<file path="src/rtl/cmp_event_monitor.sv">
// cmp_event_monitor: debounces the one-hot relation flags of a magnitude
// comparator, commits a relation, and emits rise/fall crossing pulses with
// saturating counters. Malformed (non one-hot) samples raise flag_err.
// Optional build macro CMP_MON_STICKY_ERR_EN: flag_err is sticky until clr or
// reset. Without it, flag_err is a one-cycle pulse per malformed sample.
module cmp_event_monitor #(
  parameter int DEBOUNCE = 2,
  parameter int CNT_W    = 8
) (
  input  logic             clk,
  input  logic             rst_n,
  input  logic             in_valid,
  input  logic             a_gt_b,
  input  logic             a_eq_b,
  input  logic             a_lt_b,
  input  logic             clr,
  output logic [1:0]       rel,
  output logic             rise_evt,
  output logic             fall_evt,
  output logic [CNT_W-1:0] rise_cnt,
  output logic [CNT_W-1:0] fall_cnt,
  output logic             flag_err
);

  // Relation encoding doubles as rank: numeric order == BELOW<EQUAL<ABOVE.
  localparam logic [1:0] UNK = 2'b00, BELOW = 2'b01, EQUAL = 2'b10, ABOVE = 2'b11;
  localparam logic [3:0] DBN = 4'(DEBOUNCE);

  logic [1:0] cand, cand_n, rel_n, s;
  logic [3:0] run, run_n;
  logic       good, bad, commit, rise_n, fall_n;

  // Decode the flag triple; candidate value UNK means "no candidate".
  always_comb begin
    s = UNK;
    case ({a_gt_b, a_eq_b, a_lt_b})
      3'b100:  s = ABOVE;
      3'b010:  s = EQUAL;
      3'b001:  s = BELOW;
      default: s = UNK;
    endcase
    good = in_valid && (s != UNK);
    bad  = in_valid && (s == UNK);
  end

  // State register: committed relation, candidate and run length.
  always_ff @(posedge clk or negedge rst_n) begin
    if (!rst_n) begin
      rel  <= UNK;
      cand <= UNK;
      run  <= '0;
    end else begin
      rel  <= rel_n;
      cand <= cand_n;
      run  <= run_n;
    end
  end

  // Next state: only good samples move the debouncer; gaps and bad samples hold.
  always_comb begin
    rel_n  = rel;
    cand_n = cand;
    run_n  = run;
    commit = 1'b0;
    if (good) begin
      if (s == rel) begin
        cand_n = UNK;
        run_n  = '0;
      end else begin
        if (s == cand) begin
          run_n = run + 4'd1;
        end else begin
          cand_n = s;
          run_n  = 4'd1;
        end
        if (run_n >= DBN) begin
          commit = 1'b1;
          rel_n  = s;
          cand_n = UNK;
          run_n  = '0;
        end
      end
    end
  end

  // Output decode: crossing direction on a commit; leaving UNKNOWN is silent.
  always_comb begin
    rise_n = commit && (rel != UNK) && (rel_n > rel);
    fall_n = commit && (rel != UNK) && (rel_n < rel);
  end

  // Registered pulses and saturating counters; clr beats a same-cycle increment.
  always_ff @(posedge clk or negedge rst_n) begin
    if (!rst_n) begin
      rise_evt <= 1'b0;
      fall_evt <= 1'b0;
      rise_cnt <= '0;
      fall_cnt <= '0;
    end else begin
      rise_evt <= rise_n;
      fall_evt <= fall_n;
      if (clr) begin
        rise_cnt <= '0;
        fall_cnt <= '0;
      end else begin
        if (rise_n && (rise_cnt != '1)) rise_cnt <= rise_cnt + 1'b1;
        if (fall_n && (fall_cnt != '1)) fall_cnt <= fall_cnt + 1'b1;
      end
    end
  end

`ifdef CMP_MON_STICKY_ERR_EN
  // Sticky error: a new malformed sample outranks a same-cycle clr.
  always_ff @(posedge clk or negedge rst_n) begin
    if (!rst_n)   flag_err <= 1'b0;
    else if (bad) flag_err <= 1'b1;
    else if (clr) flag_err <= 1'b0;
  end
`else
  // Pulsed error: one cycle per malformed sample, independent of clr.
  always_ff @(posedge clk or negedge rst_n) begin
    if (!rst_n) flag_err <= 1'b0;
    else        flag_err <= bad;
  end
`endif

endmodule

</file>
<file path="config.mk">
export PLATFORM = asap7
export DESIGN_NAME = cmp_event_monitor
export DESIGN_NICKNAME = d
export VERILOG_FILES = /design/src/rtl/cmp_event_monitor.sv
export SDC_FILE = /design/constraint.sdc
export NUM_CORES = 1
export LEC_CHECK = 0
export BUFFER_PORTS_ARGS = -buffer_cell BUFx2_ASAP7_75t_R
export CAP_MARGIN = 20
export CORE_MARGIN = 1
export CORE_UTILIZATION = 60
export CORNER = TC
export DETAILED_ROUTE_END_ITERATION = 12
export PLACE_DENSITY = 0.84
export SLEW_MARGIN = 20
export SYNTH_ARGS = -nofsm -noshare
export SYNTH_HDL_FRONTEND = slang
export SYNTH_SLANG_ARGS = --single-unit
</file>
<file path="constraint.sdc">
# times in ps, capacitances in fF
create_clock -name clk -period 880 [get_ports clk]
set_clock_uncertainty 10 [all_clocks]
set_input_delay 132 -clock clk [delete_from_list [all_inputs] [get_ports clk]]
set_output_delay 132 -clock clk [all_outputs]
set_load 10 [all_outputs]
</file>
==> reports/results.txt, run 1 <==
The floorplan step defined a die boundary enclosing 72.4 um2. In this run the worst path has a maximum fanout of 12. The run gives 399 ps as the signal arrival time at the worst endpoint. Across the run, the number of max-cap violations was 0.

Post-CTS timing repair inserted 0 buffers for setup. In this run the static leakage power is 20.2 nW. The final number of max-transition violations was 0.

Category of the critical setup timing path: in2reg. The share of the clock period used by the worst path works out to 0.430. The simple-gate share of the synthesized area was 0.285; the number of nets in the layout was 246. The number of DRC violations after detailed-routing iteration 0 was 70; the maximum number of pins on one net before global-route repair was 26. The clock root buffer was BUFx2_ASAP7_75t_R.

The share of layout cells above drive strength 1 was 0.308. The run gives 36 as the distinct cell type count of the synthesized netlist. In this run the core area contains 23 standard-cell rows. The deepest level of the CTS H-tree came out at 1.

For the DRC violation count after routing, the log shows 0. Including well taps, the total number of placed cells is 280. In this run the worst hold path is classified as reg2reg. The Yosys warning count is 1, and the areal power density over the cells is 3170 mW/mm2. After routing the design area is 28.8 um2. The timing-limited maximum frequency is 2640 MHz, and the count of antenna diodes in the layout is 0.

By area the synthesized netlist is led by DFFASRHQNx1_ASAP7_75t_R (36%), INVx1_ASAP7_75t_R (5.2%), AND3x1_ASAP7_75t_R (4.8%). Setup repair after global routing left no endpoint under its margin. By area, the combinational part of the netlist is dominated by simple AND/OR/NAND/NOR gates. The fraction of the yosys area taken by sequential cells was 0.358. The standard cell core area was 40.2 um2; the delay of the slowest cell on the worst path was 56 ps. The tools report the clock insertion delay at the later pin of the skew report as 48 ps. Counting I/O delays and the setup requirement, the final critical path takes 378 ps.

The final weighted congestion of routability-driven global placement is 0.503, and the pre-CTS setup slack is 450 ps. The worst slew margin relative to its limit was 0.666. The overall die width works out to 8.51 um. Traced cell by cell, the critical path runs through BUFx2, XOR2x2, AND3x1, OR4x1, AND5x1, AO21x1, AND3x2. The first-pass iteration count of the detailed router was 2; the global router's overall resource usage was 0.0819. The tools report the routed wire length as 441 um. The xor and xnor fraction of the mapped netlist area was 0.0316; the final antenna-violating net count was 0. The synthesized-area fraction occupied by ao, oa, aoi and oai cells was 0.208; the post-cts gate resize count was 0.

In this run the tool buffered the top-level ports with 27 buffer cells. The largest individual stage delay along the critical path comes from the cell AND5x1_ASAP7_75t_R. The final-report setup violation count came out at 0. INVx1_ASAP7_75t_R is the most common cell in the netlist. For the initial core utilization, the log shows 0.631. The adder-cell area share of the yosys netlist works out to 0.00517. Summed instance area of the synthesized netlist: 25.4 um2. The most used flip-flop cell after synthesis was DFFASRHQNx1_ASAP7_75t_R. Summed over all instances, the cell type with the most area after synthesis is DFFASRHQNx1_ASAP7_75t_R. The via count of the first global-routing pass was 1718; the worst-margin pin slew was 107 ps.

The layout has 251 filler cells. The total negative slack was 0 ps. STA classifies the critical path startpoint as a primary input.

Summed over all layers, the global routing overflow is 0. Number of buffers and inverters on the critical path: 1. The via-per-instance ratio is 6.71, and the required time reported for the critical path endpoint is 900 ps.

Endpoint kind of the worst setup timing path: a flop. The number of hold violations in the final report is 0, and the global-route wire length before repair is 752 um. TritonCTS built the clock tree. The proportion of netlist area held by the largest area contributor came out at 0.358. Among cell families on the critical path, the largest total delay comes from simple AND/OR/NAND/NOR gates. The worst voltage drop across the vdd grid was 0.894 mV; the worst path setup slack after routing was 502 ps. For the clock sink total, the log shows 24.

In the synthesized netlist, the cells that appear most often are INVx1_ASAP7_75t_R (30), DFFASRHQNx1_ASAP7_75t_R (24), AND3x1_ASAP7_75t_R (14). The floorplan die height came out at 8.51 um. Post-synthesis average cell area: 0.133 um2.

The instance area after placement is 28.6 um2, and the estimated wirelength of the detail-placed design is 342 um. The count of hold buffers inserted by post-cts repair was 0; the count of boundary I/O pins was 28. The number of clock buffers inserted by TritonCTS is 3, and the share of synthesized flip-flops with an asynchronous set or reset is 1.00.

The finished layout holds 283 standard cells, fillers aside. Post-synthesis cell count: 191. In this run, synthesis produced a sequential element count of 24. The buffer levels on the longest clock path was 2; the area growth from synthesis to layout was 13.3%.

The run finished with clean final reports. The clock transition time at the flip-flop clock pins of the worst setup and hold paths is 38 ps. The mean routed wirelength per cell is 1.56 um. For this block, the via count after detailed routing is 1900.
[layout by cell type (no fill, tap or decap), drive strengths merged]
cell	instances
INV	34
BUF	31
DFFASRHQN	24
TIEHI	24
AND3	21
AO21	13
OR3	10
OA21	9
NAND2	8
AND4	8
NOR2	8
AND2	7
OR4	5
AOI211	5
AOI21	4
AND5	3
XNOR2	3
OR5	3
OR2	2
XOR2	2
OA211	2
AO221	2
OAI21	2
AO31	2
NOR3	1
MAJ	1
AOI221	1
OA31	1
AO211	1
[power by group]
part / switching (W) / internal, W
Combinational: 0.0000278 / 0.0000190
Sequential: 0.00000669 / 0.0000252
Clock: 0.00000894 / 0.00000358
Total: 0.0000434 / 0.0000478
[cell type report]
type | count | area, um2 | area share
Multi-Input combinational cell | 124 | 13.5 | 0.468
Clock buffer | 3 | 0.219 | 0.00760
Tie cell | 24 | 1.05 | 0.0365
Timing Repair Buffer | 28 | 2.06 | 0.0714
Sequential cell | 24 | 9.10 | 0.316
Inverter | 34 | 1.56 | 0.0542
Tap cell | 46 | 1.34 | 0.0466
[final timing paths]
path / to / depth (start not counted) / slack (ps) / startpoint
min reg2reg: fall_cnt[5]$_DFFE_PN0P_ / 1 / 57 / fall_cnt[5]$_DFFE_PN0P_
min in group asynchronous: cand[0]$_DFFE_PN0P_ / 1 / 80 / rst_n
max reg2reg: fall_cnt[3]$_DFFE_PN0P_ / 7 / 537 / rel[1]$_DFFE_PN0P_
max: rise_cnt[4]$_DFFE_PN0P_ / 7 / 502 / a_eq_b
min: fall_cnt[5]$_DFFE_PN0P_ / 1 / 57 / fall_cnt[5]$_DFFE_PN0P_
max in group asynchronous: rel[1]$_DFFE_PN0P_ / 1 / 749 / rst_n
[per-layer routing]
layer | wire length (um) | GRT usage | up-vias
M7 | 0 | 0 | -
M6 | 0 | 0 | 0
M5 | 12 | 0.0206 | 0
M4 | 45 | 0.0238 | 15
M3 | 212 | 0.160 | 115
M2 | 171 | 0.196 | 1036
M1 | - | - | 734
[worst reg2reg max path, stage by stage (launching register included)]
cell and delay, ps:
DFFASRHQNx1_ASAP7_75t_R 88, AND2x2_ASAP7_75t_R 36, AO21x1_ASAP7_75t_R 23, OR4x1_ASAP7_75t_R 44, AOI211x1_ASAP7_75t_R 17, BUFx3_ASAP7_75t_R 48, AO31x2_ASAP7_75t_R 36, AND3x2_ASAP7_75t_R 27
[stage by stage]
step	utilization	hold WS, ps	power (W)
finish	0.715	57.1	0.0000912
detailed placement	0.710	59.1	0.0000793
global route	0.715	61.7	0.0000948
CTS	0.715	57.9	0.0000915
global placement	0.710	58.5	0.0000789
floorplan	-	54.0	0.0000746
[state kept, by name (all words and copies together) (netlist names)]
register	cells
rel	2
flag_err	1
rise_evt	1
cand	2
fall_cnt	8
run	1
fall_evt	1
rise_cnt	8
[cell families (layout without fill, tap and decap cells)]
group / after synthesis / in the layout
XOR/XNOR: 5 / 5
AO/OA/AOI/OAI: 42 / 42
buffers and inverters: 42 / 65
flip-flops: 24 / 24
adder cells (fa/ha/maj): 1 / 1
other: 1 / 24
AND/OR/NAND/NOR: 76 / 76
No activity file was read; power rests on OpenSTA's default activity.
==> run 2: changes to the inputs <==
--- a/config.mk
+++ b/config.mk
@@ -5,13 +5,14 @@
 export SDC_FILE = /design/constraint.sdc
 export NUM_CORES = 1
 export LEC_CHECK = 0
+export ABC_AREA = 1
 export BUFFER_PORTS_ARGS = -buffer_cell BUFx2_ASAP7_75t_R
 export CAP_MARGIN = 20
 export CORE_MARGIN = 1
-export CORE_UTILIZATION = 60
+export CORE_UTILIZATION = 58
 export CORNER = TC
 export DETAILED_ROUTE_END_ITERATION = 12
-export PLACE_DENSITY = 0.84
+export PLACE_DENSITY = 0.82
 export SLEW_MARGIN = 20
 export SYNTH_ARGS = -nofsm -noshare
 export SYNTH_HDL_FRONTEND = slang
==> constraint.sdc (replaced) <==
# times in ps, capacitances in fF
create_clock -name clk -period 350 [get_ports clk]
set_clock_uncertainty 10 [all_clocks]
set_input_delay 52.5 -clock clk [delete_from_list [all_inputs] [get_ports clk]]
set_output_delay 52.5 -clock clk [all_outputs]
set_load 10 [all_outputs]
==> reports/results.txt, run 2 <==
The logs give 0.168 for the clock share of power and 17 for the number of DRC violations after detailed-routing iteration 0. The via-per-instance ratio was 5.69; the number of placement rows was 24. Clock-pin slew was measured on the worst setup and hold paths at 41 ps.

In the detailed route, the total length drawn on M3 is 181 um. CTS placed an instance of BUFx2_ASAP7_75t_R at the clock tree root. 0 antenna diodes ended up in the layout. The logs give 2 for the buffer levels on the longest clock path and 261 for the number of nets in the layout. The placed instances occupy a cell area of 31.3 um2. Clock latency on the worst-skew pair, taken at its later pin, is 50 ps. Setup violations remaining at the end of the flow were counted as 0. Final weighted congestion of routability-driven global placement: 0.503. For the detailed-routing wirelength on M2, the log shows 154 um. For the total negative slack, the log shows 0 ps.

For this design, the CTS-stage hold fixing added 0 buffers. The first detailed-routing pass took 3 iterations. The detailed router placed 1713 vias in this run.

The post-layout minimum cycle time was 313 ps. The tools report the post-synthesis cell count as 194. By count the netlist is led by INVx1_ASAP7_75t_R (34), NAND2x1_ASAP7_75t_R (29), DFFASRHQNx1_ASAP7_75t_R (24).

INVx1_ASAP7_75t_R is the most common cell in the netlist. Buffers placed on the I/O ports in this run total 27. The library cells used most frequently in the layout, excluding fill and tap cells, are INVx1_ASAP7_75t_R (34), BUFx2_ASAP7_75t_R (30), NAND2x1_ASAP7_75t_R (29), DFFASRHQNx1_ASAP7_75t_R (24), TIEHIx1_ASAP7_75t_R (24).

The area growth from synthesis to layout is 19.8%. Entering global routing, the biggest net connects 25 pins. After detailed routing, the number of remaining DRC violations is 0. For this design the top-level I/O count stands at 28. After floorplanning, the core was sized to cover 43.4 um2. For the signal arrival time at the worst endpoint, the log shows 340 ps. The areal power density over the cells is 8070 mW/mm2, and the M4 wire length is 39 um. The tools report the number of hold violations in the final report as 2. The run finished, with violations left.

The share of synthesized flip-flops with an asynchronous set or reset is 1.00, and the final antenna-violating net count is 0. After layout, the worst setup slack is 37.5 ps. The switching power as a share of total power was 0.515; the clock sink total was 24. For this design, the slowest cell found on the critical path is DFFASRHQNx1_ASAP7_75t_R. The via count of the first global-routing pass is 1612, and the proportion of netlist area held by the largest area contributor is 0.344.

The share of layout cells above drive strength 1 is 0.304. The endpoint kind of the worst setup timing path is a flop. The slack of the worst reg-to-reg path is 37 ps, and the area of all placed cells without fillers is 31.7 um2. The number of buffers and inverters on the critical path is 1.

The worst voltage drop across the vdd grid was 2.39 mV; the fraction of the yosys area taken by sequential cells was 0.344. Sorting the synthesized cells by area gives the leading types as DFFASRHQNx1_ASAP7_75t_R (34%), NAND2x1_ASAP7_75t_R (9.6%), AOI21x1_ASAP7_75t_R (7.1%). Distinct cell type count of the synthesized netlist: 23. The tools report the global-route wire length before repair as 687 um.

For the deepest level of the CTS H-tree, the log shows 1. The final standard cell utilization of the core came out at 0.730. The tools report the summed instance area of the synthesized netlist as 26.4 um2.

Traced cell by cell, the critical path runs through NOR2x1, AND2x2, NAND2x1, OR4x1, INVx1, NAND2x1, NAND3x2, OAI21x1, NOR2x2. The worst setup path is launched from a flop. Of all nets on the critical path, the largest fanout is 5. Final number of max-transition violations: 0. The path class of the tightest hold or removal check is in2async. The critical path is of the reg2reg type. For the routed wire length, the log shows 388 um. The most common cell after layout, fill and taps aside is INVx1_ASAP7_75t_R. The pre-CTS setup slack is 15.2 ps, and the Yosys warning count is 1.

Summed over all cells, the static leakage comes to 22.9 nW. The worst-margin pin slew came out at 109 ps. Summing all multi-input logic gate instances after layout gives 15.4 um2. The tools report the worst slew margin relative to its limit as 0.659.

For this run, the top clock speed supported by timing is 3200 MHz. The largest registers in the layout are fall_cnt (8), rise_cnt (8). For the final-layout fill cell count, the log shows 252. After detailed routing, no signal wire sits above M5. The number of clock buffers added by TritonCTS is 3.

TritonCTS built the clock tree. The worst reg-to-reg path cell count works out to 9. The net switching component of the power is 0.000132 W. The tools report the launching point of the worst reg2reg path as rise_cnt[1]$_DFFE_PN0P_.

The internal portion of the total power is 0.000124 W. The floorplan step defined a die boundary enclosing 76.6 um2. In the synthesized netlist the dominant register cell turns out to be DFFASRHQNx1_ASAP7_75t_R. The run gives 0.609 as the initial core utilization. The mean routed wirelength per cell was 1.29 um.

By instance count, the cell type seen most on the critical path is NAND2x1_ASAP7_75t_R. Summed over all instances, the cell type with the most area after synthesis is DFFASRHQNx1_ASAP7_75t_R. The HPWL after detailed placement is 315 um. Setup repair after global routing left no endpoint under its margin.

The run gives 0 as the post-cts gate resize count. For the combined flip-flop and latch cell area, the log shows 9.10 um2. Averaged over all synthesized cells, the footprint is 0.136 um2. The checks that failed: hold timing.

The relative contribution of sequential cells to total power is 0.278, and the delay of the slowest cell on the worst path is 79 ps. The terminus of the critical flop-to-flop path was rise_cnt[0]$_DFFE_PN0P_. Once the clock tree was built, the setup fixing pass inserted 0 buffers. The die is 8.75 um wide. The share of the clock period used by the worst path was 0.893; the global router's overall resource usage was 0.0684.

Required time reported for the critical path endpoint: 377 ps. The power share of the combinational group came out at 0.554. Counting flops and latches in the post-synthesis netlist gives 24. The max-capacitance violation count is 0.

The floorplan die height is 8.75 um, and the worst slack on hold paths is -0.390 ps. The total overflow left after global routing is 0. The critical path's top delay family is simple AND/OR/NAND/NOR gates.
## run 2: cell types whose count changed in the layout (fill, tap and decap cells not counted), moves of 6 or more
cell	previous run	this run
AOI21x1_ASAP7_75t_R	4	16
NAND2x1_ASAP7_75t_R	8	29
AND4x1_ASAP7_75t_R	8	0
OAI21x1_ASAP7_75t_R	2	11
AND3x1_ASAP7_75t_R	14	3
OR3x1_ASAP7_75t_R	10	0
NAND2x2_ASAP7_75t_R	0	6
BUFx3_ASAP7_75t_R	1	7
NOR2x1_ASAP7_75t_R	7	16
OA21x2_ASAP7_75t_R	9	2
XOR2x2_ASAP7_75t_R	2	11
AND3x2_ASAP7_75t_R	7	0
## run 2: stage by stage
step	instances	hold slack, ps	power, W
after floorplan	217	21.3	0.000190
final	301	-0.390	0.000256
after detailed placement	297	63.7	0.000215
after CTS	301	2.02	0.000257
after global routing	301	0.921	0.000265
after global placement	297	63.6	0.000214
## run 2: worst reg2reg max path, stage delays in order, from the launching register on
cell	delay (ps)
DFFASRHQNx1_ASAP7_75t_R	79
NOR2x1_ASAP7_75t_R	21
AND2x2_ASAP7_75t_R	27
NAND2x1_ASAP7_75t_R	15
OR4x1_ASAP7_75t_R	45
INVx1_ASAP7_75t_R	19
NAND2x1_ASAP7_75t_R	22
NAND3x2_ASAP7_75t_R	31
OAI21x1_ASAP7_75t_R	20
NOR2x2_ASAP7_75t_R	13
## run 2: final cells by class
| type | instances | area share |
|---|---|---|
| tie cells | 24 | 0.0331 |
| inverters | 38 | 0.0548 |
| repair buffers | 34 | 0.0815 |
| multi-input cells | 129 | 0.487 |
| clock buffers | 4 | 0.0124 |
| well taps | 48 | 0.0442 |
| flip-flops and latches | 24 | 0.287 |
## run 2: layer usage
metal	vias to the layer above	GRT usage
M3	82	0.129
M4	17	0.0225
M1	686	-
M6	0	0
M5	0	0.0202
M7	-	0
M2	928	0.163
## run 2: logic make-up after synthesis
family,share of synthesized area
DFF,0.344
xor gates and xnor gates,0.0734
AOI/OAI and AO/OA,0.153
and+or+nand+nor,0.356
other,0.00165
buffers and inverters,0.0712
## run 2: worst max-delay path by stage
| stage | startpoint | endpoint | slack, ps | cells after the start |
|---|---|---|---|---|
| after floorplan | rise_cnt[2]$_DFFE_PN0P_ | rise_cnt[3]$_DFFE_PN0P_ | 9 | 9 |
| after global placement | a_gt_b | rise_cnt[2]$_DFFE_PN0P_ | 19 | 10 |
| after detailed placement | a_gt_b | rise_cnt[4]$_DFFE_PN0P_ | 15 | 10 |
| after CTS | rise_cnt[1]$_DFFE_PN0P_ | rise_cnt[0]$_DFFE_PN0P_ | 37 | 9 |
| after global routing | rise_cnt[1]$_DFFE_PN0P_ | rise_cnt[1]$_DFFE_PN0P_ | 26 | 9 |
| final | rise_cnt[1]$_DFFE_PN0P_ | rise_cnt[0]$_DFFE_PN0P_ | 37 | 9 |
## run 2: power groups by stage
stage / Clock (W) / Sequential (W) / Combinational [W]
finish: 0.0000429 / 0.0000711 / 0.000141
floorplan: 0 / 0.0000727 / 0.000118
global route: 0.0000463 / 0.0000719 / 0.000147
CTS: 0.0000436 / 0.0000711 / 0.000142
global placement: 0 / 0.0000730 / 0.000141
detailed placement: 0 / 0.0000732 / 0.000141
==> run 3: changes to the inputs <==
--- a/config.mk
+++ b/config.mk
@@ -12,7 +12,7 @@
 export CORE_UTILIZATION = 58
 export CORNER = TC
 export DETAILED_ROUTE_END_ITERATION = 12
-export PLACE_DENSITY = 0.82
+export PLACE_DENSITY = 0.84
 export SLEW_MARGIN = 20
 export SYNTH_ARGS = -nofsm -noshare
 export SYNTH_HDL_FRONTEND = slang
==> reports/results.txt, run 3 (synthesis results as in run 2) <==
The via-per-instance ratio was 5.80; the number of DRC violations after detailed-routing iteration 0 was 16. Clock tree synthesis found a total of 24 sinks. The die is 8.75 um wide.

Buffers added to address setup during post-CTS repair amount to 0. The critical path goes through NOR2x1, AND2x2, NAND2x1, OR4x1, INVx1, NAND2x1, NAND3x2, NAND2x1, AOI21x1. The count of antenna diodes in the layout came out at 0. The smallest clock period supported by the final layout is computed as 312 ps. The nature of the critical path startpoint is a flop. The overall via count from detail_route is 1753, and the number of hold violations in the final report is 0.

The tools report the routed wire length as 408 um. Once detail routing completed, the nets flagged for antenna violations numbered 0. The run gives 28 as the count of boundary I/O pins. The total overflow left after global routing is 0. The final standard cell utilization of the core is 0.732, and the initial core utilization is 0.609.

After detailed routing, the average wire length per cell comes to 1.35 um. The number of gates resized after CTS was 0. The first global-routing pass estimated 680 um of wire. The required time reported for the critical path endpoint is 375 ps, and the clock insertion delay at the later pin of the skew report is 51 ps. Buffers inserted during clock tree synthesis total 3. The run gives 1598 as the via count of the first global-routing pass. The worst setup path is captured at a flop.

TritonCTS built the clock tree. The combined flip-flop and latch cell area was 9.10 um2. The region available for standard cell placement spans 43.4 um2. The final number of max-transition violations was 0; the die outline area was 76.6 um2. Critical path's most frequent cell: NAND2x1_ASAP7_75t_R. The flow ran to the end, and the final reports show no timing, DRC or antenna violations. The largest registers in the layout are fall_cnt (8), rise_cnt (8).

The critical path in this run is classified as reg2reg. Routability-driven placement finished with a final weighted congestion of 0.512. For this run, the post-layout net count is 262.

Floorplan die height: 8.75 um. The slowest library cell on the worst path is DFFASRHQNx1_ASAP7_75t_R. The run gives 0.657 as the worst slew margin relative to its limit. The global router's overall resource usage came out at 0.0687. Static timing analysis puts the maximum clock frequency at 3210 MHz. The total negative slack came out at 0 ps. Across the run, the number of max-cap violations was 0. The biggest fanout along the worst timing path came out at 5. Buffers placed on the I/O ports in this run total 27. The signal arrival time at the worst endpoint was 337 ps; the number of instances in the placed design was 297.

After detailed routing, the number of remaining DRC violations is 0. Share of the clock period used by the worst path: 0.891. The areal power density over the cells is 8060 mW/mm2, and the number of placement rows is 24. The library cells used most frequently in the layout, excluding fill and tap cells, are INVx1_ASAP7_75t_R (34), BUFx2_ASAP7_75t_R (31), NAND2x1_ASAP7_75t_R (29), DFFASRHQNx1_ASAP7_75t_R (24), TIEHIx1_ASAP7_75t_R (24). The final-layout fill cell count is 226. The cell sitting at the root of the clock tree is a BUFx2_ASAP7_75t_R.

The clock transition time at the flip-flop clock pins of the worst setup and hold paths is 42 ps, and the final-report setup violation count is 0. The delay of the slowest cell on the worst path was 79 ps. From synthesis to final layout, the design area changed by 20.1%. Buffers inserted to repair hold after CTS numbered 0.

The maximum number of pins on one net before global-route repair is 25, and the worst voltage drop across the vdd grid is 2.76 mV. The tightest min-delay check is of the in2reg type. The worst-margin pin slew is 110 ps, and the final cell count without fillers is 302.

Setup repair after global routing left no endpoint under its margin. The pre-antenna-repair detailed-routing pass consisted of 2 iterations. The share of layout cells above drive strength 1 works out to 0.307. Summing all multi-input logic gate instances after layout gives 15.4 um2. The run gives 1 as the deepest level of the CTS H-tree. In this run the deepest clock path goes through 2 buffers. The library cell used most frequently in the layout, excluding fill and tap cells, is INVx1_ASAP7_75t_R.

The estimated wirelength of the detail-placed design came out at 340 um. The cell leakage power is 22.9 nW.
==> run 3: layout make-up <==
type,count,area share
Clock buffer,4,0.0124
Inverter,38,0.0547
Timing Repair Buffer,35,0.0836
Sequential cell,24,0.287
Tie cell,24,0.0331
Tap cell,48,0.0441
Multi-Input combinational cell,129,0.486
==> run 3: critical path: cells and delay by family, from the launching register on <==
kind	cells	cell delay [ps]
buf+inv	1	19
simple gates	7	174
flops	1	79
compound gates	1	12
==> run 3: worst paths after layout <==
check	startpoint	end	slack, ps	cells past startpoint
setup reg to reg	rise_cnt[1]$_DFFE_PN0P_	rise_cnt[3]$_DFFE_PN0P_	38	9
hold reg to reg	rise_cnt[6]$_DFFE_PN0P_	rise_cnt[6]$_DFFE_PN0P_	68	3
setup / recovery	rise_cnt[1]$_DFFE_PN0P_	rise_cnt[3]$_DFFE_PN0P_	38	9
min in group asynchronous	rst_n	cand[0]$_DFFE_PN0P_	15	2
max in group asynchronous	rst_n	rel[1]$_DFFE_PN0P_	283	2
hold / removal	in_valid	flag_err$_DFF_PN0_	7	2
==> run 3: stage by stage <==
step                setup slack, ps  hold slack [ps]  instance area (um2)  total power [W]
floorplan                      9.22             21.3                 27.4         0.000190
global placement               20.1             62.8                 31.3         0.000214
detailed placement             17.1             61.3                 31.3         0.000215
CTS                            38.6            0.144                 31.7         0.000257
global route                   26.1             1.20                 31.7         0.000266
finish                         38.1             6.86                 31.7         0.000256
==> run 3: power by group <==
part / switching (W) / internal (W)
Clock: 0.0000245 / 0.0000185
Combinational: 0.0000978 / 0.0000438
Sequential: 0.00000980 / 0.0000614
Total: 0.000132 / 0.000124
==> run 3: routing by layer <==
layer | track usage | part of all wire | wire [um] | up-vias
M7 | 0 | 0 | 0 | -
M6 | 0 | 0 | 0 | 0
M5 | 0.0275 | 0.044 | 18 | 0
M4 | 0.0198 | 0.096 | 39 | 19
M3 | 0.130 | 0.47 | 193 | 82
M2 | 0.159 | 0.38 | 157 | 965
M1 | - | - | - | 687
